$ cat config.mk
export PLATFORM = asap7
export DESIGN_NAME = mnist_result_tx
export DESIGN_NICKNAME = d
export VERILOG_FILES = /design/src/rtl/mnist_result_tx.sv
export SDC_FILE = /design/constraint.sdc
export NUM_CORES = 1
export LEC_CHECK = 0
export BUFFER_PORTS_ARGS = -buffer_cell BUFx2_ASAP7_75t_R
export CORE_MARGIN = 3
export CORE_UTILIZATION = 30
export CORNER = TC
export CTS_CLUSTER_DIAMETER = 30
export DETAILED_ROUTE_END_ITERATION = 8
export GPL_TIMING_DRIVEN = 0
export SYNTH_ARGS = -nofsm -noshare
export SYNTH_HDL_FRONTEND = slang
export SYNTH_SLANG_ARGS = --single-unit
export TNS_END_PERCENT = 100
$ cat constraint.sdc
# times in ps, capacitances in fF
create_clock -name clk -period 950 [get_ports clk]
set_input_delay 0 -clock clk [delete_from_list [all_inputs] [get_ports clk]]
set_output_delay 0 -clock clk [all_outputs]
set_load 2 [all_outputs]
$ cat src/rtl/mnist_result_tx.sv
// rtl/mnist_result_tx.sv - MNIST class-score frame transmitter over a 4-phase valid/ack byte link
// Optional trailing XOR checksum byte when MNIST_RESULT_TX_CHECKSUM_EN is defined.
module mnist_result_tx #(
  parameter logic [7:0] HEADER      = 8'hA5,
  parameter int         NUM_CLASSES = 10
) (
  input  logic                     clk,
  input  logic                     rst_n,
  input  logic                     ena,
  input  logic                     start,
  input  logic [8*NUM_CLASSES-1:0] scores,
  input  logic                     tx_ack,
  output logic [7:0]               tx_data,
  output logic                     tx_valid,
  output logic                     busy,
  output logic                     done
);

  localparam int IW = 5;
`ifdef MNIST_RESULT_TX_CHECKSUM_EN
  localparam int LAST_IDX = NUM_CLASSES + 2;
`else
  localparam int LAST_IDX = NUM_CLASSES + 1;
`endif
  localparam logic [IW-1:0] LAST = IW'(LAST_IDX);
  localparam logic [IW-1:0] NC   = IW'(NUM_CLASSES);

  typedef enum logic [1:0] {
    S_IDLE,
    S_SEND,
    S_RELEASE
  } state_t;

  state_t                   state_q, state_d;
  logic [IW-1:0]            idx_q, idx_d;
  logic [8*NUM_CLASSES-1:0] scores_q, scores_d;
  logic [7:0]               max_val_q, max_val_d;
  logic [3:0]               max_idx_q, max_idx_d;
  logic [7:0]               tx_data_q, tx_data_d;
  logic                     tx_valid_q, tx_valid_d;
  logic                     busy_q, busy_d;
  logic                     done_q, done_d;
  logic                     ack_meta_q, ack_s_q;
`ifdef MNIST_RESULT_TX_CHECKSUM_EN
  logic [7:0]               csum_q, csum_d, new_csum;
`endif

  logic [IW-1:0] sidx;
  logic [7:0]    sent_score, new_max_val;
  logic [3:0]    new_max_idx;
  logic          is_score;

  function automatic logic [7:0] get_score(input logic [8*NUM_CLASSES-1:0] v,
                                           input logic [IW-1:0] k);
    logic [7:0] r;
    r = 8'h00;
    for (int i = 0; i < NUM_CLASSES; i++) begin
      if (k == IW'(i)) r = v[8*i +: 8];
    end
    return r;
  endfunction

  // tx_ack is asynchronous; only the second flop is ever looked at.
  always_ff @(posedge clk) begin
    if (!rst_n) begin
      ack_meta_q <= 1'b0;
      ack_s_q    <= 1'b0;
    end else if (ena) begin
      ack_meta_q <= tx_ack;
      ack_s_q    <= ack_meta_q;
    end
  end

  // idx_q is the byte on the wire: 0 header, 1..NC scores, NC+1 argmax, NC+2 checksum.
  always_comb begin
    sidx        = idx_q - 5'd1;
    is_score    = (idx_q >= 5'd1) && (idx_q <= NC);
    sent_score  = get_score(scores_q, sidx);
    new_max_val = max_val_q;
    new_max_idx = max_idx_q;
    if (is_score && (sent_score > max_val_q)) begin
      new_max_val = sent_score;
      new_max_idx = sidx[3:0];
    end
  end

`ifdef MNIST_RESULT_TX_CHECKSUM_EN
  always_comb begin
    new_csum = csum_q;
    if ((idx_q >= 5'd1) && (idx_q <= NC + 5'd1)) new_csum = csum_q ^ tx_data_q;
  end
`endif

  always_comb begin
    state_d    = state_q;
    idx_d      = idx_q;
    scores_d   = scores_q;
    max_val_d  = max_val_q;
    max_idx_d  = max_idx_q;
    tx_data_d  = tx_data_q;
    tx_valid_d = tx_valid_q;
    busy_d     = busy_q;
    done_d     = 1'b0;
`ifdef MNIST_RESULT_TX_CHECKSUM_EN
    csum_d     = csum_q;
`endif
    case (state_q)
      S_IDLE: begin
        if (start) begin
          scores_d   = scores;
          idx_d      = '0;
          max_val_d  = 8'h00;
          max_idx_d  = 4'h0;
`ifdef MNIST_RESULT_TX_CHECKSUM_EN
          csum_d     = 8'h00;
`endif
          tx_data_d  = HEADER;
          tx_valid_d = 1'b1;
          busy_d     = 1'b1;
          state_d    = S_SEND;
        end
      end
      S_SEND: begin
        if (ack_s_q) begin
          tx_valid_d = 1'b0;
          state_d    = S_RELEASE;
        end
      end
      S_RELEASE: begin
        if (!ack_s_q) begin
          max_val_d = new_max_val;
          max_idx_d = new_max_idx;
`ifdef MNIST_RESULT_TX_CHECKSUM_EN
          csum_d    = new_csum;
`endif
          if (idx_q == LAST) begin
            busy_d  = 1'b0;
            done_d  = 1'b1;
            state_d = S_IDLE;
          end else begin
            idx_d      = idx_q + 5'd1;
            tx_valid_d = 1'b1;
            state_d    = S_SEND;
            if (idx_q < NC) begin
              tx_data_d = get_score(scores_q, idx_q);
            end else if (idx_q == NC) begin
              tx_data_d = {4'h0, new_max_idx};
            end else begin
`ifdef MNIST_RESULT_TX_CHECKSUM_EN
              tx_data_d = new_csum;
`else
              tx_data_d = tx_data_q;
`endif
            end
          end
        end
      end
      default: state_d = S_IDLE;
    endcase
  end

  always_ff @(posedge clk) begin
    if (!rst_n) begin
      state_q    <= S_IDLE;
      idx_q      <= '0;
      scores_q   <= '0;
      max_val_q  <= 8'h00;
      max_idx_q  <= 4'h0;
      tx_data_q  <= 8'h00;
      tx_valid_q <= 1'b0;
      busy_q     <= 1'b0;
      done_q     <= 1'b0;
`ifdef MNIST_RESULT_TX_CHECKSUM_EN
      csum_q     <= 8'h00;
`endif
    end else if (ena) begin
      state_q    <= state_d;
      idx_q      <= idx_d;
      scores_q   <= scores_d;
      max_val_q  <= max_val_d;
      max_idx_q  <= max_idx_d;
      tx_data_q  <= tx_data_d;
      tx_valid_q <= tx_valid_d;
      busy_q     <= busy_d;
      done_q     <= done_d;
`ifdef MNIST_RESULT_TX_CHECKSUM_EN
      csum_q     <= csum_d;
`endif
    end
  end

  assign tx_data  = tx_data_q;
  assign tx_valid = tx_valid_q;
  assign busy     = busy_q;
  assign done     = done_q;

endmodule

==> impl.org, run 1 <==
** Route
- Number of remaining DRC errors :: 0
- The detail route stage leaves a number of antenna-violating nets equal to 0.
- Routed WL :: 3100 um
- The routed layout has 8726 vias.
- Detailed Routing Iterations Pass 1 :: 4
- Total M4 wirelength after detailed routing :: 363 um
- Dividing the detail-routed wire length by the instance count gives ~2.6 um.
- Routed M3 length :: 1420 um
- Dividing the detail-routed via count by the number of cells gives 7.39.
- The first routing iteration left between 200 and 300 violations.
- After detailed routing, the wire length on M2 is about 1200 um.

** Setup path
- Register-to-register setup slack :: 436 ps
- Startpoint kind of the worst setup timing path :: register
- At the worst endpoint, the required time is 1005 ps.
- The critical path in this run is classified as register to register.
- Along the worst path, the maximum fanout reaches 10.
- Worst path arrival time :: 569 ps
- Type of element capturing the critical path :: register

** Synth
- Primary FF master, synth :: DFFHQNx1
- For this run, the register share of the synthesized area comes to 35.4%.
- The synthesized design spends more area on one cell type than any other, namely DFFHQNx1.
- Each instance of the synthesized netlist takes up on average 0.133 um^2.
- By count the netlist is led by DFFHQNx1, NAND2x1, OA211x2, BUFx2, INVx1.
- Synth top area cells :: DFFHQNx1, OA211x2, NAND2x1
- The cell count after synthesis came out at between 600 and 700.
- Flops & latches, synth :: 112
- Count of different cell masters after synthesis :: 39
- Of the post-synthesis cell area, the dominant cell type holds 35.4%.
- Post-Syn Nets :: between 700 and 800
- Syn Std Cell Area :: 92.1 um^2
- In the post-synthesis netlist, the cell with the most instances is DFFHQNx1.
- Proportion of register bits with asynchronous set or reset after synthesis :: 0%
- Count of yosys warnings during synthesis :: 1

** Global routing
- Global routing usage summed across all routing layers :: under 10%
- The first global-routing pass estimated 4460 um of wire.
- The via count of the first global-routing pass is 7676.
- The total overflow left after global routing is 0.
- Entering global routing, the biggest net connects 20 pins.

** Floorplan
- Number of ports placed on the die boundary :: 96
- Die X :: approximately 24 um
- Die outline area :: around 550 um^2
- Effective utilization at floorplan :: 30.5%
- Number of cell rows :: 64
- Chip height :: 23.5 um
- The total area inside the core boundary comes to 302 um^2.

** Flow run
- # Max-Cap Violations :: 0

** Timing
- Transition time at the pin with the least slew margin :: 95.4 ps
- Clock skew on the completed layout was measured at 6.99 ps.
- Ratio of final minimum period to clock period :: about 54%
- RSZ-0062 raised after global routing :: no
- Final Hold Violating Endpoints :: 0
- Setup TNS Final :: 0 ps
- The number of pins exceeding their max-slew limit in the final report is 0.
- Worst max-slew margin expressed relative to the limit :: 70.2%
- The worst path in the final design needs a cycle of 514 ps, including I/O delays and setup.
- Number of setup violations in the final report :: 0
- Derived from the worst setup path, the maximum achievable clock frequency is about 2 GHz.

** Power
- Power after layout :: 308 uW
- Largest vdd supply drop :: 0.889 mV
- In this run the power spent charging and discharging nets is 86.8 uW.
- Internal cell power :: 222 uW
- Proportion of power drawn by the clock network :: ~28%
- Logic gate share of total power :: 19.4%
- Lkg Pwr :: 120 nW
- In this run the power density over the cells is 2500 nW/um^2.
- Switching Share :: 28.1%
- Registers are responsible for 52.1% of the overall power.

** CTS
- The clock reaches the later pin of the worst-skew pair after 73 ps.
- Maximum number of buffers from clock root to sink :: 2
- The clock net in this run drives a total of 112 sinks.
- Clock-pin slew on the worst setup and hold paths :: 37 ps
- CTS tree :: done
- CTS H-Tree Depth :: 3
- Resized cells post-CTS :: 0
- Number of buffers created by CTS :: 9
- Number of buffers inserted by post-CTS setup repair :: 0
- Clock root cell :: BUFx4

** Cells and area
- Core utilization of the finished layout :: 40.8%
- Share of final-layout standard cells stronger than drive strength 1 :: 59.7%
- Antenna diodes :: 0
- Layout Nets :: 1132
- Relative to the synthesized area, the layout overhead comes to 33.8%.

** Place
- At the end of routability-driven placement, the weighted congestion stood at 0.609.
- After legalization and detailed placement, the total HPWL measured 2350 um.
- During placement, the flow inserted port buffers numbering 94.

** Min path
- The tightest min-delay check is of the input pin to register type.

** Status
- Outcome :: finished clean
cell type report:
class                      instances  area, um^2
inverter                          47        2.11
sequential                       112        32.7
fill                            1509         179
multi-input combinational        466        51.8
tap                              128        3.73
clock inverter                     5       0.744
clock buffer                      11        1.56
buffer                            66        5.54
timing repair buffer             345        25.2
flip-flops by register name (all words and copies together), names as in the netlist, 2 cells and up:
register and count:
scores_q 80, max_val_q 8, tx_data 8, idx_q 5
max_idx_q 4, state_q 2
per-layer routing:
layer  share of wire [%]  track usage [%]  vias to the layer above
M7                     0                0                        -
M4                    12             3.15                       86
M1                     -                -                     3320
M2                    38             14.1                     4778
M3                    46             12.1                      540
M6                 0.032                0                        0
M5                   4.5             2.06                        2
power by group through the flow:
stage                     Clock, mW  Sequential [mW]  Combinational, mW
after detailed placement          0            0.166             0.0399
final                        0.0880            0.161             0.0598
after global placement            0            0.167             0.0397
after floorplan                   0            0.163             0.0293
after global routing         0.0917            0.161             0.0629
after CTS                    0.0878            0.160             0.0547
logic make-up (layout without fill, tap and decap cells):
logic type	after synthesis	after routing	synth area share, %
AO/OA/AOI/OAI	218	218	30.0
flip-flops	112	112	35.4
buffers and inverters	113	474	8.31
AND/OR/NAND/NOR	238	238	24.5
adder cells (fa/ha/maj)	2	2	0.285
XOR/XNOR	8	8	1.39
placed cells by master (no fill, tap or decap), types with 6 or more instances in the layout:
| master | synthesis | routed |
|---|---|---|
| BUFx2 | 48 | 393 |
| NAND2x1 | 102 | 102 |
| OAI22x1 | 14 | 14 |
| BUFx3 | 10 | 10 |
| INVx1 | 44 | 44 |
| BUFx4 | 0 | 9 |
| AND3x1 | 17 | 17 |
| OR3x1 | 13 | 13 |
| XNOR2x2 | 8 | 8 |
| OR5x1 | 15 | 15 |
| AO21x1 | 12 | 12 |
| OA21x2 | 21 | 21 |
| OAI21x1 | 6 | 6 |
| OA222x2 | 13 | 13 |
| DFFHQNx1 | 112 | 112 |
| NOR2x1 | 10 | 10 |
| BUFx6f | 8 | 8 |
| OR4x1 | 29 | 29 |
| AND4x1 | 30 | 30 |
| OA22x2 | 38 | 38 |
| OA211x2 | 96 | 96 |
path summary, 6_finish.rpt:
check / from / end / cells after the start
hold reg to reg: max_val_q[0] / max_val_q[0] / 1
setup / recovery: idx_q[1] / max_val_q[0] / 13
setup reg to reg: idx_q[1] / max_val_q[0] / 13
hold / removal: scores[69] / scores_q[69] / 5
worst max-delay path, cell delays in order, from the launching register on:
cell	delay [ps]
DFFHQNx1	58
BUFx3	28
NOR2x1	37
NAND2x1	30
BUFx2	41
OA22x2	29
AND4x1	47
XNOR2x2	42
OR4x1	41
NOR2x1	36
NOR2x2	29
AO21x1	30
BUFx6f	25
OAI22x1	15
through the flow:
| step | hold slack [ps] | std cells | setup WS, ps | instance area (um^2) |
|---|---|---|---|---|
| 3_5_place_dp | 35.9 | 913 | 454 | 103 |
| 4_1_cts | -44.6 | 1118 | 446 | 119 |
| 5_1_grt | 0.234 | 1180 | 421 | 123 |
| 2_1_floorplan | 12.7 | 691 | 497 | 92.1 |
| 3_3_place_gp | 35.8 | 913 | 453 | 103 |
| 6_report | 3.78 | 1180 | 436 | 123 |
repair_timing:
action,4_1_cts,5_1_grt
hold buffers,189,62
endpoints found under the setup margin,0,0
hold endpoints to repair,96,28
Note: power is estimated with default switching activity, not from simulation.
==> run 2, diff against run 1 <==
--- a/config.mk
+++ b/config.mk
@@ -5,6 +5,7 @@
 export SDC_FILE = /design/constraint.sdc
 export NUM_CORES = 1
 export LEC_CHECK = 0
+export ABC_AREA = 1
 export BUFFER_PORTS_ARGS = -buffer_cell BUFx2_ASAP7_75t_R
 export CORE_MARGIN = 3
 export CORE_UTILIZATION = 30
==> constraint.sdc (replaced) <==
# times in ps, capacitances in fF
create_clock -name clk -period 470 [get_ports clk]
set_input_delay 0 -clock clk [delete_from_list [all_inputs] [get_ports clk]]
set_output_delay 0 -clock clk [all_outputs]
set_load 2 [all_outputs]
==> impl.org, run 2 <==
** Status
- Outcome :: finished clean

** Cells and area
- The final core area utilization came to 43.7% (+2.9 points).
- Largest register FFs :: 80 (unchanged)
- Share of final-layout standard cells stronger than drive strength 1 :: 57.8% (-1.9 points)
- The design area came to 155 um^2 (+26%).
- Layout Nets :: 1480 (+31%)
- The library cell used most frequently in the layout, excluding fill and tap cells, is BUFx2.
- Antenna diodes :: 0 (unchanged)
- Layout overhead on the synthesized area :: 41.7%
- Commonest non-fill, non-tap cells in the layout :: BUFx2, OA21x2, INVx1
- scores_q holds more flip-flops than any other register.

** CTS
- Maximum number of buffers from clock root to sink :: 2 (unchanged)
- The clock-pin slew of the registers on the worst-case setup and hold paths was 34 ps (-3 ps).
- CTS H-Tree Depth :: 3 (unchanged)
- The clock sink count is 112 (unchanged).
- Latest clock arrival within the worst-skew pair :: 73 ps (about the same)
- Clock root cell :: BUFx4
- The number of buffers created by CTS came to 9 (unchanged).
- CTS tree :: done

** Synth
- Post-Syn Nets :: 972 (+25%)
- The count of different cell masters after synthesis was 38 (-2.6%).
- Most frequent cell after synthesis :: OA21x2
- Proportion of register bits with asynchronous set or reset after synthesis :: 0% (unchanged)
- The number of warnings issued by yosys is 1 (unchanged).
- By count the netlist is led by OA21x2, INVx1, DFFHQNx1, NAND2x1, NAND3x1.
- The post-synthesis average cell area came to 0.123 um^2 (-7.5%).
- The number of storage elements in the synthesis netlist came to 112 (unchanged).
- Ranked by total cell area, the synthesized netlist is headed by DFFHQNx1, OA21x2, NAND3x1.
- The total standard cell area after synthesis is 109 um^2 (+19%).
- The synthesized netlist cell count was 887 (+28%).
- Register area share after synthesis :: 29.8% (-5.6 points)
- Post-synth top area cell :: DFFHQNx1
- Synth top area share :: 29.8% (-5.6 points)
- For this run, the leading register cell type out of synthesis is DFFHQNx1.

** Route
- The detail-routed via count per cell came to 6.49 (-12%).
- The detail-routed net length per standard cell came to 2.23 um (-15%).
- DRC violation total after the first TritonRoute iteration :: 179 (-37%)
- The routed wire length is 3440 um (+11%).
- Detailed Routing Iterations Pass 1 :: 4 (unchanged)
- The count of antenna-violating nets left after detailed routing is 0 (unchanged).
- The total DRC errors in the routed layout was 0 (unchanged).
- Overall via count from detail_route :: 9975 (+14%)

** Place
- Placed wire-length estimate :: 2530 um (+7.6%)
- Worst setup timing slack at the placement stage :: -29.8 ps (-483 ps)
- The instance area after placement is 120 um^2 (+17%).
- Number of I/O port buffers :: 94 (unchanged)
- Routability congestion estimate from global placement :: 0.597 (-2.0%)

** Floorplan
- Core Box Area :: 355 um^2 (+17%)
- Effective utilization at floorplan :: 30.8% (+0.34 points)
- The die footprint was 630 um^2 (+14%).
- Chip height :: 25.1 um (+6.7%)
- Die X :: 25.1 um (+6.7%)
- Number of cell rows :: 69 (+7.8%)
- Number of ports placed on the die boundary :: 96 (unchanged)

** Setup path
- Largest fanout of any net on the critical path :: 7 (-3)
- The critical path in this run is classified as register to register.
- Worst path arrival time :: 524 ps (-45 ps)
- Type of element capturing the critical path :: register
- Data required, critical path :: 526 ps (-479 ps)
- The flop-to-flop setup slack is 3 ps (-434 ps).
- The worst setup path is launched from a register.

** Global routing
- The sum of overflow across all layers after global routing was 0 (unchanged).
- The first-pass GRT wire length came to 4840 um (+8.6%).
- The maximum number of pins on one net before global-route repair was 20 (unchanged).
- The via count of the first global-routing pass was 8708 (+13%).
- Global routing usage summed across all routing layers :: 6.09% (-0.34 points)

** Timing
- Number of setup violations in the final report :: 0 (unchanged)
- RSZ-0062 raised after global routing :: yes
- The actual slew at the worst max-slew pin came to 92.1 ps (-3.38 ps).
- Ratio of final minimum period to clock period :: 99.5% (+45 points)
- Final worst hold slack :: 7.86 ps (+4.08 ps)
- The time the worst path needs with I/O delays and setup is 467 ps (-46.3 ps).
- Final Slew Violations :: 0 (unchanged)
- Final Hold Violating Endpoints :: 0 (unchanged)
- Max frequency :: 2.14 GHz (+9.9%)
- Slack of the critical path :: 2.55 ps (-434 ps)
- Setup TNS Final :: 0 ps (unchanged)
- The post-route clock skew came to 7.70 ps (+0.704 ps).
- Worst max-slew margin expressed relative to the limit :: 71.2% (+1.1 points)

** Power
- The switching power is 190 uW (+120%).
- Logic gate share of total power :: 25.6% (+6.2 points)
- Internal cell power :: 472 uW (+110%)
- The total power per unit cell area was 4270 nW/um^2 (+71%).
- The switching part of the total is 28.8% (+0.61 points).
- Lkg Pwr :: 163 nW (+36%)
- The clock network fraction of total power was 27.1% (-1.4 points).
- Largest vdd supply drop :: 1.71 mV (+93%)
- The fraction of power consumed by sequential logic came to 47.3% (-4.8 points).

** Flow run
- The number of max-cap violations is 0 (unchanged).

** Min path
- The tightest min-delay check is of the input pin to register type.
## run 2: cell count changes after synthesis, sizes merged, moves of 31 or more
| cell | previous run | this run |
|---|---|---|
| INV | 47 | 153 |
| NAND3 | 2 | 50 |
| NOR2 | 11 | 52 |
| OA21 | 21 | 162 |
| OA211 | 96 | 5 |
| OA22 | 38 | 0 |
| OR4 | 31 | 0 |
## run 2: layer usage
| layer | up-vias | global-route usage [%] | wire, um |
|---|---|---|---|
| M2 | 5377 | 12.6 | 1240 |
| M3 | 544 | 12.7 | 1710 |
| M1 | 3961 | - | - |
| M6 | 0 | 0 | 1 |
| M4 | 91 | 2.33 | 338 |
| M7 | - | 0 | 0 |
| M5 | 2 | 1.78 | 147 |
## run 2: layout make-up
cell class	count	area [um^2]
Timing Repair Buffer	496	37.9
Multi-Input combinational cell	571	65.7
Buffer	52	5.42
Sequential cell	112	32.7
Tap cell	138	4.02
Fill cell	1774	200
Clock inverter	4	0.656
Clock buffer	12	1.63
Inverter	153	7.13
## run 2: cell families (layout without fill, tap and decap cells)
kind of cell	Yosys count	in the layout	share of synthesized area, %
AO/OA/AOI/OAI	295	295	29.3
AND/OR/NAND/NOR	269	270	28.9
buffers and inverters	205	717	11.1
flip-flops	112	112	29.8
XOR/XNOR	6	6	0.879
## run 2: worst max-delay path, cell delays in order, from the launching register on
cell and delay [ps]:
DFFHQNx1 58, BUFx12 31, INVx5 10, NAND2x2 21, BUFx6f 27, NOR2x2 18
INVx2 13, OAI21x1 22, NOR2x1 16, NAND2x1 22, OAI21x1 21, NAND2x1 21
NOR2x1 14, AOI21x1 15, NOR2x1 15, OAI21x1 37, BUFx3 32, NOR2x2 10
OR3x1 32, AOI21x1 13
## run 2: final timing paths
kind / from / to / cells past startpoint
min reg2reg: busy / busy / 2
max: idx_q[1] / max_idx_q[1] / 19
max reg2reg: idx_q[1] / max_idx_q[1] / 19
min: tx_ack / ack_meta_q / 5
## run 2: power by group through the flow
stage	registers (mW)	logic, mW	clock network (mW)
after global placement	0.326	0.116	0
after CTS	0.313	0.154	0.182
after floorplan	0.325	0.0872	0
after global routing	0.314	0.177	0.189
final	0.313	0.170	0.179
after detailed placement	0.326	0.116	0
## run 2: metrics by stage
stage          cells  total power [mW]
6_report        1538             0.662
5_1_grt         1538             0.680
4_1_cts         1401             0.649
3_5_place_dp    1119             0.441
3_3_place_gp    1119             0.441
2_1_floorplan    887             0.412
## run 2: what timing repair did
action | 4_1_cts | 5_1_grt
hold buffers | 235 | 92
resized for setup | 14 | 28
setup buffers | 30 | 43
endpoints found under the setup margin | 16 | 16
cloned | 1 | 2
hold endpoints to repair | 85 | 85
pin swaps | 19 | 33
==> run 3, diff against run 2 <==
--- a/config.mk
+++ b/config.mk
@@ -13,6 +13,7 @@
 export CTS_CLUSTER_DIAMETER = 30
 export DETAILED_ROUTE_END_ITERATION = 8
 export GPL_TIMING_DRIVEN = 0
+export SETUP_SLACK_MARGIN = 30.0
 export SYNTH_ARGS = -nofsm -noshare
 export SYNTH_HDL_FRONTEND = slang
 export SYNTH_SLANG_ARGS = --single-unit
==> impl.org, run 3 (same netlist as run 2, synthesis figures left out) <==
** Status
- Outcome :: finished clean

** Cells and area
- The antenna cell count came to 0 (unchanged).
- Top reg by flops :: scores_q
- Fin cells :: 1545 (+0.46%)
- The count of filler cells inserted in the layout was 1721 (-3.0%).
- Layout Nets :: 1487 (+0.47%)
- The top cell types in the final layout, fill and taps aside, are BUFx2, OA21x2, INVx1.
- Leading cell type in the layout, fill and taps excluded :: BUFx2
- Layout overhead on the synthesized area :: 43.2%
- The final core area utilization is 44.1% (+0.45 points).
- The share of post-route cells with drive strength above 1 was 58.2% (+0.42 points).
- Largest register FFs :: 80 (unchanged)

** Setup path
- Classification of the worst setup path :: register to register
- The arrival time at the worst endpoint came to 500 ps (-24 ps).
- Startpoint kind of the worst setup timing path :: register
- Data required, critical path :: 525 ps (about the same)
- The maximum fanout along the worst path was 8 (+1).
- The worst setup path is captured at a register.
- Worst Reg-to-Reg Cells :: 16 (-3)

** CTS
- CTS tree :: done
- The number of buffers created by CTS was 9 (unchanged).
- Clock root cell :: BUFx4
- Maximum number of buffers from clock root to sink :: 2 (unchanged)
- CTS H-Tree Depth :: 3 (unchanged)
- The clock-pin slew of the registers on the worst-case setup and hold paths was 33 ps (about the same).
- The clock latency of the later-clocked register in the worst-skew pair was 73 ps (about the same).
- The clock sink count is 112 (unchanged).

** Timing
- The number of setup violations in the final report came to 0 (unchanged).
- Max frequency :: 2.25 GHz (+5.1%)
- Slack of the critical path :: 25.0 ps (+22.5 ps)
- Transition time at the pin with the least slew margin :: 72.9 ps (-19.1 ps)
- The number of pins exceeding their max-slew limit in the final report was 0 (unchanged).
- Ratio of final minimum period to clock period :: 94.7% (-4.8 points)
- The time the worst path needs with I/O delays and setup was 445 ps (-22.5 ps).
- The final hold violation count is 0 (unchanged).
- Setup repair after global routing could not meet its margin everywhere.
- Worst max-slew margin expressed relative to the limit :: 77.2% (+6.0 points)
- Setup skew after layout :: 7.29 ps (-0.410 ps)
- The worst hold margin is 1.74 ps (-6.12 ps).

** Global routing
- The first-pass GRT wire length is 5010 um (+3.4%).
- Pin count of the biggest net entering global routing :: 19 (-5.0%)
- The total track usage came to 6.29% (+0.20 points).
- The via count of the first global-routing pass came to 8884 (+2.0%).
- The sum of overflow across all layers after global routing came to 0 (unchanged).

** Floorplan
- Effective utilization at floorplan :: 30.8% (unchanged)
- The overall die width was 25.1 um (unchanged).
- Number of ports placed on the die boundary :: 96 (unchanged)
- Die outline area :: 630 um^2 (unchanged)
- The standard cell core area came to 355 um^2 (unchanged).
- The die span in y is 25.1 um (unchanged).
- The row count came to 69 (unchanged).

** Place
- Number of I/O port buffers :: 94 (unchanged)
- The routability congestion estimate from global placement came to 0.599 (+0.39%).
- Worst setup timing slack at the placement stage :: -30.2 ps (-0.367 ps)
- The number of placed cells counting well taps came to 1119 (unchanged).
- The half-perimeter wire length of the detailed placement result came to 2530 um (+0.12%).

** Route
- DR vias/cell :: 6.53 (+0.61%)
- The length of the first detailed-routing pass in iterations came to 4 (unchanged).
- The total vias in the final route was 10100 (+1.1%).
- The count of antenna-violating nets left after detailed routing was 0 (unchanged).
- The routed wire length is 3480 um (+1.2%).
- Number of remaining DRC errors :: 0 (unchanged)
- Routed wirelength normalized by instance count :: 2.25 um (+0.73%)
- The number of violations reported at the end of detailed-routing iteration 0 is 187 (+4.5%).

** Min path
- In this run the worst hold path is classified as input pin to register.
- Cell depth of the worst min-delay path :: 5 (unchanged)

** Power
- The worst vdd rail ir drop is 1.46 mV (-15%).
- The total power per unit cell area came to 4290 nW/um^2 (+0.56%).
- Power after layout :: 673 uW (+1.6%)
- The total leakage power is 166 nW (+2.2%).

** Flow run
- The number of max-cap violations is 0 (unchanged).
[run 3: area by class of cell]
| type | count | area [um^2] | area share, % |
|---|---|---|---|
| Clock buffer | 13 | 1.98 | 1.27 |
| Multi-Input combinational cell | 570 | 66.0 | 42.1 |
| Buffer | 52 | 5.51 | 3.52 |
| Clock inverter | 3 | 0.525 | 0.335 |
| Inverter | 153 | 7.16 | 4.57 |
| Tap cell | 138 | 4.02 | 2.57 |
| Timing Repair Buffer | 504 | 38.8 | 24.8 |
| Sequential cell | 112 | 32.7 | 20.8 |
[run 3: worst paths after layout]
path | from | endpoint | slack [ps]
worst max-delay path | idx_q[2] | max_val_q[4] | 25
worst min-delay path | scores[76] | scores_q[76] | 2
worst max register to register | idx_q[2] | max_val_q[4] | 25
worst min register to register | tx_data[7] | tx_data[7] | 66
[run 3: metal layers]
| layer | global-route usage (%) | wire [um] |
|---|---|---|
| M2 | 12.9 | 1240 |
| M3 | 12.9 | 1720 |
| M4 | 2.46 | 357 |
| M6 | 0 | 0 |
| M7 | 0 | 0 |
| M5 | 2.22 | 164 |
[run 3: critical path, stage by stage (launching register included)]
cell      delay [ps]
DFFHQNx1          60
BUFx12            31
INVx8             10
NAND3x2           27
NOR2x2            36
BUFx3             29
AOI22x1           17
AND2x2            26
NAND2x2           14
OAI22x1           26
NOR3x2            26
NAND2x2           16
OAI21x1           18
BUFx6f            22
NOR2x2            26
OAI21x1           21
AOI21x1           14
[run 3: where the power goes]
group | total [mW] | switching, mW | internal (mW)
Sequential | 0.313 | 0.00853 | 0.305
Combinational | 0.170 | 0.0766 | 0.0935
Clock | 0.190 | 0.102 | 0.0872
[run 3: stage by stage]
stage	setup TNS, ps	cell area [um^2]
floorplan	0	110
global placement	-401	121
detailed placement	-342	121
CTS	0	149
global route	0	157
finish	0	157
[run 3: repair_timing]
item / 4_1_cts / 5_1_grt
endpoints found under the hold margin: 85 / 81
pin swaps: 49 / 37
resized for setup: 34 / 8
setup endpoints to repair: 16 / 17
hold buffers: 241 / 84
cloned: 2 / 0
setup buffers: 65 / 18
